### src/rtl/shift_sequencer_pkg.sv
// Shared constants for the multi-cycle shift sequencer: FSM encodings, opcodes
// and default geometry.
package shift_sequencer_pkg;

  localparam logic [1:0] IDLE  = 2'd0;
  localparam logic [1:0] SHIFT = 2'd1;
  localparam logic [1:0] DONE  = 2'd2;

  localparam logic OP_SLL = 1'b0;
  localparam logic OP_SRA = 1'b1;

  localparam int DEFAULT_WIDTH   = 32;
  localparam int DEFAULT_SHAMT_W = 5;

endpackage

### src/rtl/shift_sequencer_if.sv
// Start/ready handshake bundle between the pipeline and the shift sequencer.
interface shift_sequencer_if
  import shift_sequencer_pkg::*;
#(
  parameter int WIDTH   = DEFAULT_WIDTH,
  parameter int SHAMT_W = DEFAULT_SHAMT_W
);

  logic               ctrl_start;
  logic               ctrl_sra;
  logic [WIDTH-1:0]   data_operandA;
  logic [SHAMT_W-1:0] ctrl_shiftamt;
  logic               busy;
  logic               data_resultRDY;
  logic [WIDTH-1:0]   data_result;

  modport master (
    output ctrl_start, ctrl_sra, data_operandA, ctrl_shiftamt,
    input  busy, data_resultRDY, data_result
  );

  modport slave (
    input  ctrl_start, ctrl_sra, data_operandA, ctrl_shiftamt,
    output busy, data_resultRDY, data_result
  );

endinterface

### src/rtl/shift_sequencer_shift_stage.sv
// One fixed-distance stage of the logarithmic shifter: shifts by 2^STAGE,
// left with zero fill or arithmetic right with sign fill.
module shift_stage
  import shift_sequencer_pkg::*;
#(
  parameter int WIDTH = DEFAULT_WIDTH,
  parameter int STAGE = 0
) (
  input  logic [WIDTH-1:0] data_in,
  input  logic             ctrl_sra,
  output logic [WIDTH-1:0] data_out
);

  localparam int DIST = 1 << STAGE;

  logic signed [WIDTH-1:0] data_s;

  always_comb begin
    data_s = data_in;
    if (ctrl_sra) data_out = data_s >>> DIST;
    else          data_out = data_in << DIST;
  end

endmodule

### src/rtl/shift_sequencer.sv
// Multi-cycle SLL/SRA sequencer, one shifter stage per clock from 2^(SHAMT_W-1) down to 1.
// Define SHIFT_SEQ_SKIP_EN to skip stages whose shift-amount bit is clear.
module shift_sequencer
  import shift_sequencer_pkg::*;
#(
  parameter int WIDTH   = DEFAULT_WIDTH,
  parameter int SHAMT_W = DEFAULT_SHAMT_W
) (
  input  logic             clock,
  input  logic             reset,
  shift_sequencer_if.slave bus
);

  localparam int IDX_W = (SHAMT_W > 1) ? $clog2(SHAMT_W) : 1;

  logic [1:0]         state;
  logic               op;
  logic [SHAMT_W-1:0] shamt;
  logic [IDX_W-1:0]   idx;
  logic [WIDTH-1:0]   result;

  logic [WIDTH-1:0]   stage_out [SHAMT_W];

  logic               start_found;
  logic [IDX_W-1:0]   start_idx;
  logic               step_more;
  logic [IDX_W-1:0]   step_idx;

  for (genvar g = 0; g < SHAMT_W; g++) begin : g_stage
    shift_stage #(.WIDTH(WIDTH), .STAGE(g)) u_stage (
      .data_in  (result),
      .ctrl_sra (op == OP_SRA),
      .data_out (stage_out[g])
    );
  end

`ifdef SHIFT_SEQ_SKIP_EN
  // Highest set bit of 'bits' strictly below 'limit'; MSB of the return flags a hit.
  function automatic logic [IDX_W:0] next_set(input logic [SHAMT_W-1:0] bits, input int limit);
    logic [IDX_W:0] r;
    r = '0;
    for (int i = 0; i < SHAMT_W; i++)
      if (i < limit && bits[i]) r = {1'b1, IDX_W'(i)};
    return r;
  endfunction

  always_comb begin
    {start_found, start_idx} = next_set(bus.ctrl_shiftamt, SHAMT_W);
    {step_more, step_idx}    = next_set(shamt, int'(idx));
  end
`else
  always_comb begin
    start_found = 1'b1;
    start_idx   = IDX_W'(SHAMT_W - 1);
    step_more   = (idx != '0);
    step_idx    = idx - IDX_W'(1);
  end
`endif

  always_ff @(posedge clock or negedge reset) begin
    if (!reset) begin
      state  <= IDLE;
      op     <= OP_SLL;
      shamt  <= '0;
      idx    <= '0;
      result <= '0;
    end else begin
      case (state)
        IDLE, DONE: begin
          if (bus.ctrl_start) begin
            result <= bus.data_operandA;
            op     <= bus.ctrl_sra;
            shamt  <= bus.ctrl_shiftamt;
            idx    <= start_idx;
            state  <= start_found ? SHIFT : DONE;
          end else begin
            state  <= IDLE;
          end
        end
        SHIFT: begin
          if (shamt[idx]) result <= stage_out[idx];
          if (step_more) idx   <= step_idx;
          else           state <= DONE;
        end
        default: state <= IDLE;
      endcase
    end
  end

  assign bus.busy           = (state == SHIFT);
  assign bus.data_resultRDY = (state == DONE);
  assign bus.data_result    = result;

endmodule

### src/flat_wrapper.sv
// flat-port wrapper written by rule: the top's interface ports become plain ports
module shift_sequencer_flat import shift_sequencer_pkg::*;
#(
  parameter int WIDTH   = DEFAULT_WIDTH,
  parameter int SHAMT_W = DEFAULT_SHAMT_W
)
  (clock, reset, bus_ctrl_start, bus_ctrl_sra, bus_data_operandA, bus_ctrl_shiftamt, bus_busy, bus_data_resultRDY, bus_data_result);
  shift_sequencer_if #(.WIDTH(WIDTH), .SHAMT_W(SHAMT_W)) bus_i ();
  input  logic clock;
  input  logic reset;
  input wire logic [$bits(bus_i.ctrl_start)-1:0] bus_ctrl_start;
  input wire logic [$bits(bus_i.ctrl_sra)-1:0] bus_ctrl_sra;
  input wire logic [$bits(bus_i.data_operandA)-1:0] bus_data_operandA;
  input wire logic [$bits(bus_i.ctrl_shiftamt)-1:0] bus_ctrl_shiftamt;
  output wire logic [$bits(bus_i.busy)-1:0] bus_busy;
  output wire logic [$bits(bus_i.data_resultRDY)-1:0] bus_data_resultRDY;
  output wire logic [$bits(bus_i.data_result)-1:0] bus_data_result;
  assign bus_i.ctrl_start = bus_ctrl_start;
  assign bus_i.ctrl_sra = bus_ctrl_sra;
  assign bus_i.data_operandA = bus_data_operandA;
  assign bus_i.ctrl_shiftamt = bus_ctrl_shiftamt;
  assign bus_busy = bus_i.busy;
  assign bus_data_resultRDY = bus_i.data_resultRDY;
  assign bus_data_result = bus_i.data_result;
  shift_sequencer #(.WIDTH(WIDTH), .SHAMT_W(SHAMT_W)) u_core (.clock(clock), .reset(reset), .bus(bus_i));
endmodule
### config.mk
export PLATFORM = asap7
export DESIGN_NAME = shift_sequencer_flat
export DESIGN_NICKNAME = d
export VERILOG_FILES = /design/src/rtl/shift_sequencer_pkg.sv /design/src/rtl/shift_sequencer_if.sv /design/src/rtl/shift_sequencer_shift_stage.sv /design/src/rtl/shift_sequencer.sv /design/src/flat_wrapper.sv
export SDC_FILE = /design/constraint.sdc
export NUM_CORES = 1
export LEC_CHECK = 0
export ABC_AREA = 1
export BUFFER_PORTS_ARGS = -buffer_cell BUFx2_ASAP7_75t_R
export CAP_MARGIN = 20
export CORE_MARGIN = 1
export CORE_UTILIZATION = 43
export CORNER = BC
export CTS_CLUSTER_DIAMETER = 15
export CTS_CLUSTER_SIZE = 10
export DETAILED_ROUTE_END_ITERATION = 8
export GPL_TIMING_DRIVEN = 0
export PLACE_DENSITY_LB_ADDON = 0.05
export SLEW_MARGIN = 10
export SYNTH_ARGS = -nofsm -noshare
export SYNTH_HDL_FRONTEND = slang
export SYNTH_HIERARCHICAL = 1
export SYNTH_MINIMUM_KEEP_SIZE = 0
export SYNTH_SLANG_ARGS = --single-unit
### constraint.sdc
# times in ps, capacitances in fF
create_clock -name clock -period 210 [get_ports clock]
set_clock_uncertainty 5 [all_clocks]
set_input_delay 31.5 -clock clock [delete_from_list [all_inputs] [get_ports clock]]
set_output_delay 31.5 -clock clock [all_outputs]
set_load 2 [all_outputs]
## Word-level counts from Yosys, hierarchy flattened

Index checks and enable logic that the tools add are counted.
W data, S select, Z words.

| operators by class | value |
|---|---|
| magnitude comparators | 2 |
| bitwise gates (word level) | 1 |
| equality and inequality tests | 6 |
| reduce and logical (&&, ||, !) cells | 7 |
| $add $sub $neg | 1 |
| muxes and demuxes | 19 |

Operators with widths:

| cell | count |
|---|---|
| $mux W32 | 9 |
| $bmux W32 S3 | 1 |
| $pmux W32 S2 | 1 |
| $mux W3 | 2 |
| $pmux W3 S2 | 1 |
| $reduce_and A3 Y1 | 2 |
| $ge A4 B4 Y1 const B | 1 |
| $lt A3 B4 Y1 const B | 1 |
| $ne A2 B1 Y1 const B | 2 |
| $ne A2 B2 Y1 const B | 2 |
| $not A3 Y4 | 1 |
| $pmux W2 S2 | 1 |
| $bmux W1 S3 | 1 |
| $reduce_bool A3 Y1 | 1 |
| $sub A3 B1 Y3 const B | 1 |
| $eq A2 B1 Y1 const B | 1 |
| $eq A2 B2 Y1 const B | 1 |
| $logic_not A2 Y1 | 1 |
| $mux W1 | 2 |
| $mux W2 | 1 |
| $reduce_and A2 Y1 | 1 |
| $reduce_bool A2 Y1 | 1 |
| $reduce_or A2 Y1 | 1 |

| storage, ports and cells | value |
|---|---|
| register bits after elaboration | 43 |

## Logic depth before layout (Yosys ltp)

Gate-level depths: netlist of run 1.

| logic depth | value |
|---|---|
| depth after elaboration | 6 |
| mapped depth | 12 |
| depth with buffers taken out | 10 |

## Cells and area by module

The synthesis of run 1 kept the hierarchy.

Modules (own cells, without submodules):

| module | cells an instance | instances | area each (µm²) |
|---|---|---|---|
| shift_sequencer | 650 | 1 | 70.421 |
| shift_stage at u_core.g_stage[0].u_stage | 101 | 1 | 13.093 |
| shift_stage at u_core.g_stage[1].u_stage | 97 | 1 | 12.422 |
| shift_stage at u_core.g_stage[2].u_stage | 90 | 1 | 9.739 |
| shift_stage at u_core.g_stage[3].u_stage | 78 | 1 | 8.748 |
| shift_stage at u_core.g_stage[4].u_stage | 54 | 1 | 5.570 |

## Least setup slack after synthesis of run 1

OpenSTA, ideal clock, no wires.

| timing | value |
|---|---|
| path kind | reg-to-reg |
| from | register u_core.op |
| to | register u_core.result[15] (netlist: u_core/bus.data_result[15]) |
| path slack | -20.2 ps |
| data arrival time | 210.0 ps |
| cell stages (with the launch flop) | 12 |
| path buffers | 2 |
| setup time | 15.3 ps |
| required time | 189.7 ps |
| cell sequence | DFFASRHQNx1 -> INVx1 -> BUFx6f -> BUFx4f -> NAND2x1 -> NAND2x2 -> INVx1 -> OAI21x1 -> NOR2x1 -> OAI21x1 -> AOI21x1 -> AOI21x1 |

RTL lines:

| item | RTL line | text |
|---|---|---|
| from (decl) | shift_sequencer.sv:17 | `logic op;` |
| from (signal assigned) | shift_sequencer.sv:72 | `op <= bus.ctrl_sra;` |
| to (signal assigned) | shift_sequencer.sv:71 | `result <= bus.data_operandA;` |
| to (signal assigned) | shift_sequencer.sv:81 | `if (shamt[idx]) result <= stage_out[idx];` |
| to (decl) | shift_sequencer.sv:20 | `logic [WIDTH-1:0] result;` |

==> impl_metrics.json, run 1 <==
{
  "status": "complete, but fails checks",
  "violations": "hold timing, setup timing",
  "clk_pin_slew_worst_paths_ps": 22,
  "clock_path_buffers": 2,
  "area_delta_synth_final_pct": 13.92,
  "cpPeakStageDelay_ps": 50,
  "min_path_type": "in -> async",
  "synth_top_area_cell": "NAND2x2",
  "ys_seq_area_share_pct": 13.58,
  "start_util_pct": 43.80,
  "wl_per_cell_um": 2.425,
  "ioPinCount": 75,
  "vias": 8859,
  "crit_type": "reg -> reg",
  "root_buffer": "BUFx4",
  "routed_wl_um": 3262,
  "grt_pass1_wl_um": 4732,
  "drc": 0,
  "startpoint_type": "register",
  "worst_pin_slew_ps": 174.9,
  "crit_slowest_cell": "DFFASRHQNx1",
  "dieHeight_um": 18.70,
  "core_area_um2": 273.9,
  "path_cells": "INVx4, BUFx12f, INVx11, BUFx4f, NAND2x2, NAND2x2, INVx1, OAI21x1, NOR2x1, OAI21x1, AOI21x1, AOI21x1",
  "m2_length_um": 1377,
  "grt_max_degree": 44,
  "n_antenna_cell": 0,
  "cts_tree": "done",
  "gp_congestion": 0.5763,
  "grt_overflow": 0,
  "wl_m4_um": 122,
  "fillers": 1653,
  "synthTopCellsByArea": "NAND2x2 (21%), NAND2x1 (18%), DFFASRHQNx1 (14%), AOI21x1 (13%), NOR2x1 (7.9%)",
  "final-seq-area_um2": 16.30,
  "cp.required_ps": 239,
  "timing.fmax_ghz": 4.546,
  "yosysWarningCount": 38,
  "synthesis.area_um2": 120.0,
  "synth.lib_cells_used.distinct": 25,
  "cp.arrival_ps": 249,
  "regToRegSetupSlack_ps": -10,
  "die_x_um": 18.70,
  "hold_viol_final": 2,
  "htree_levels": 2,
  "r2r_end": "u_core/bus.data_result[30]",
  "reg2reg_depth": 12,
  "crit_fanout": 7,
  "dp_hpwl_um": 2335,
  "num_rows": 61,
  "portBuffers": 74,
  "nets": 1263,
  "dp_cells": 1308,
  "slew_viol_final": 0,
  "finalWorstSetupSlack_ps": -9.992,
  "drive_gt1_share_pct": 40.15,
  "fin_cells": 1345,
  "drt_first_pass_iters": 4,
  "synth_cells": 1070,
  "wl_m3_um": 1680,
  "viasPerCell": 6.587,
  "min_period_ps": 220.0,
  "period_share_pct": 104.8,
  "r2r_start": "u_core/op",
  "grt_pass1_vias": 8119,
  "ys_ff_latch": 43,
  "synth_top_area_share_pct": 20.78,
  "holdWs_ps": -1.464,
  "syn_avg_cell_area_um2": 0.1121,
  "setup_viol": 31,
  "tns_ps": -221.7,
  "end_kind": "register",
  "track_usage_pct": 11.33,
  "cts_buffers": 5,
  "final_antenna_net_count": 0,
  "initialDrtViolationCount": 137,
  "insertion_delay_ps": 46,
  "cap_violations": 0,
  "cts.sinks": 43,
  "rsz0062_at_grt": "true",
  "multi_input_area_um2": 89.42,
  "slew_headroom_pct": 45.36,
  "fp.dieArea_um2": 349.8
}
## per-stage QoR
step	utilization [%]	hold WS, ps	setup slack [ps]	instance area, um2
2_1_floorplan	-	9.597	0.1510	121.8
3_3_place_gp	47.75	41.20	-31.89	130.8
3_5_place_dp	47.75	41.41	-31.86	130.8
4_1_cts	49.42	0.2162	-5.387	135.4
5_1_grt	49.90	0.1001	-14.55	136.7
6_report	49.90	-1.464	-9.992	136.7
## cells by family after synthesis
group	after synthesis	synth area share, %
other	1	0.03645
AND/OR/NAND/NOR	632	54.39
XOR/XNOR	1	0.1337
buffers and inverters	186	11.91
flip-flops	43	13.58
AO/OA/AOI/OAI	207	19.95
## cell usage in the layout, fill, tap and decap left out
| cell type | count |
|---|---|
| AND2x2 | 99 |
| AND3x1 | 2 |
| AO21x1 | 7 |
| AO22x1 | 1 |
| AOI21x1 | 129 |
| BUFx12 | 1 |
| BUFx12f | 22 |
| BUFx2 | 110 |
| BUFx3 | 22 |
| BUFx4 | 6 |
| BUFx4f | 6 |
| BUFx5 | 1 |
| BUFx6f | 15 |
| DFFASRHQNx1 | 43 |
| INVx1 | 79 |
| INVx11 | 1 |
| INVx2 | 25 |
| INVx3 | 3 |
| INVx4 | 3 |
| INVx5 | 1 |
| INVx8 | 2 |
| NAND2x1 | 250 |
| NAND2x2 | 172 |
| NOR2x1 | 109 |
| OA21x2 | 1 |
| OAI21x1 | 69 |
| TIEHIx1 | 43 |
| XNOR2x2 | 1 |
## cells in the mapped netlist (all sizes together)
library cell    n
AND2           99
NAND2         422
OAI21          69
AOI21         129
BUF            74
INV           112
TIEHI           1
AO22            1
XNOR2           1
AO21            7
NOR2          109
AND3            2
DFFASRHQN      43
OA21            1
## registers in the layout, indices dropped and copies added (netlist names)
| signal | count |
|---|---|
| u_core/shamt | 5 |
| u_core/bus.data_result | 32 |
| u_core/op | 1 |
| u_core/idx | 3 |
| u_core/state | 2 |
## per-layer routing
layer	share of wire [%]	track usage [%]	vias up
M1	-	-	3493
M2	42	26.69	4982
M3	52	24.60	319
M4	3.7	1.208	65
M5	2.5	2.113	0
M6	0	0	0
M7	0	0	-
## critical path: cells and delay by family, from the launching register on
family,cells,cell delay (ps)
compound gates,4,39
flops,1,50
simple gates,3,29
buf+inv,5,73
## worst max path at each step
stage,depth (start not counted),to,slack [ps],from
CTS,12,u_core/bus.data_result[20],-5,u_core/op
global placement,8,u_core/bus.data_result[19],-32,u_core/idx[0]
detailed placement,8,u_core/bus.data_result[19],-32,u_core/idx[0]
floorplan,9,u_core/bus.data_result[15],0.2,u_core/idx[0]
global route,12,u_core/bus.data_result[28],-15,u_core/op
finish,12,u_core/bus.data_result[30],-10,u_core/op
## repair_timing
item / in CTS / in global routing
resized for setup: 48 / 20
pin swaps: 34 / 14
hold endpoints to repair: 5 / 0
hold buffers: 5 / 0
setup buffers: 13 / 5
setup endpoints to repair: 44 / 40
cloned: 4 / 3
## layout make-up
| cell class | count | share of cell area [%] |
|---|---|---|
| inverters | 112 | 4.245 |
| multi-input cells | 840 | 65.41 |
| well taps | 122 | 2.602 |
| plain buffers | 73 | 7.317 |
| clock buffers | 6 | 0.5439 |
| repair buffers | 104 | 6.453 |
| clock inverters | 2 | 0.1280 |
| tie cells | 43 | 1.376 |
| flip-flops and latches | 43 | 11.92 |
Power of run 1 is not shown: default switching activity piles up to over one toggle a cycle in this logic, so the estimate is an artifact.
==> inputs of run 2 (changes only) <==
- CORE_UTILIZATION: 43 -> 42
==> run 2 against run 1 <==
- the run still ends with hold timing, setup timing unresolved
- via count decreased by 0.61%
- die area increased by 2.1%
- wire length increased by 1.3%
- critical path type unchanged
==> impl_metrics.json, run 2 (same netlist as run 1, synthesis figures left out) <==
{
  "status": "complete, but fails checks",
  "violations": "hold timing, setup timing",
  "num_rows": 62,
  "vias": 8805,
  "worst_pin_slew_ps": 168.8,
  "grt_pass1_wl_um": 4860,
  "area_delta_synth_final_pct": 15.13,
  "drt_first_pass_iters": 4,
  "min_period_ps": 224.9,
  "fp.dieArea_um2": 357.3,
  "gp_congestion": 0.5706,
  "setup_viol": 31,
  "end_kind": "register",
  "n_antenna_cell": 0,
  "crit_slowest_cell": "DFFASRHQNx1",
  "cap_violations": 0,
  "period_share_pct": 107.1,
  "design_area_um2": 138.1,
  "start_util_pct": 42.55,
  "core_area_um2": 282.0,
  "routed_wl_um": 3304,
  "viasPerCell": 6.489,
  "die_x_um": 18.90,
  "hold_viol_final": 5,
  "final_common_cell": "NAND2x1",
  "dp_hpwl_um": 2366,
  "finalWorstSetupSlack_ps": -14.87,
  "holdWs_ps": -1.996,
  "htree_levels": 2,
  "track_usage_pct": 11.25,
  "initialDrtViolationCount": 88,
  "clk_pin_slew_worst_paths_ps": 24,
  "cts_buffers": 5,
  "portBuffers": 74,
  "drc": 0,
  "cts_tree": "done",
  "path_cells": "INVx4, BUFx12f, INVx8, BUFx12f, NAND2x2, NAND2x2, INVx2, OAI21x1, NOR2x1, OAI21x1, AOI21x1, AOI21x1",
  "cp.arrival_ps": 253,
  "ioPinCount": 75,
  "drive_gt1_share_pct": 42.34,
  "root_buffer": "BUFx4",
  "timing.fmax_ghz": 4.447,
  "final_antenna_net_count": 0,
  "largest_reg_flops": 32,
  "grt_overflow": 0,
  "crit_fanout": 10,
  "cts.sinks": 43,
  "slew_viol_final": 0,
  "cp.required_ps": 238,
  "grt_pass1_vias": 8206,
  "nets": 1273,
  "startpoint_type": "register",
  "clock_path_buffers": 2,
  "crit_type": "reg -> reg",
  "insertion_delay_ps": 46,
  "min_path_type": "in -> async",
  "cpPeakStageDelay_ps": 50,
  "grt_max_degree": 44,
  "rsz0062_at_grt": "true",
  "dieHeight_um": 18.90,
  "slew_headroom_pct": 47.24,
  "placement.cell_area_um2": 130.9,
  "wl_per_cell_um": 2.435,
  "reg2reg_depth": 12,
  "final_cell_mix": "NAND2x1 (249), NAND2x2 (173), AOI21x1 (129)"
}
run 2: critical path, delay by kind of cell, from the launching register on:
family          cells  cell delay (ps)
buf+inv             5               65
flops               1               50
compound gates      4               43
simple gates        3               30
run 2: repair_timing:
item	CTS	global route
hold endpoints to repair	6	1
setup endpoints to repair	46	40
cloned	8	1
setup buffers	17	8
hold buffers	7	1
pin swaps	28	20
resized for setup	76	27
run 2: routing by layer:
metal  wire [um]  GRT usage (%)  vias up
M5            70          1.953        0
M4           123          1.347       59
M1             -              -     3513
M2          1416          26.71     4939
M6             0              0        0
M3          1693          24.11      294
M7             0              0        -
run 2: layout make-up:
cell class                 instances  area, um2
buffer                            71      9.550
clock inverter                     3     0.2770
tie                               43      1.881
clock buffer                       5     0.5103
multi-input combinational        840      89.54
sequential                        43      16.30
inverter                         112      6.051
tap                              124      3.616
fill                            1762      143.9
timing repair buffer             116      10.42
run 2: final timing paths:
path	from	to	slack [ps]
min in group clock	bus_data_operandA[27]	u_core/bus.data_result[27]	2
setup reg to reg	u_core/op	u_core/bus.data_result[21]	-15
hold reg to reg	u_core/shamt[4]	u_core/shamt[4]	50
hold / removal	reset	u_core/bus.data_result[26]	-2
setup / recovery	u_core/op	u_core/bus.data_result[21]	-15
max in group asynchronous	reset	u_core/bus.data_result[8]	159
run 2: stage by stage:
step / setup slack, ps / hold WS, ps / std cells / setup TNS, ps / utilization, %
after floorplan: 0.1510 / 9.597 / 1112 / 0 / -
after global placement: -33.15 / 41.30 / 1310 / -905.7 / 46.40
after detailed placement: -34.08 / 41.47 / 1310 / -941.5 / 46.40
after CTS: -9.753 / 0.5575 / 1347 / -183.6 / 48.38
after global routing: -20.27 / 0.003691 / 1357 / -496.5 / 48.98
final: -14.87 / -1.996 / 1357 / -272.8 / 48.98
Power of run 2 is left out for the same reason.
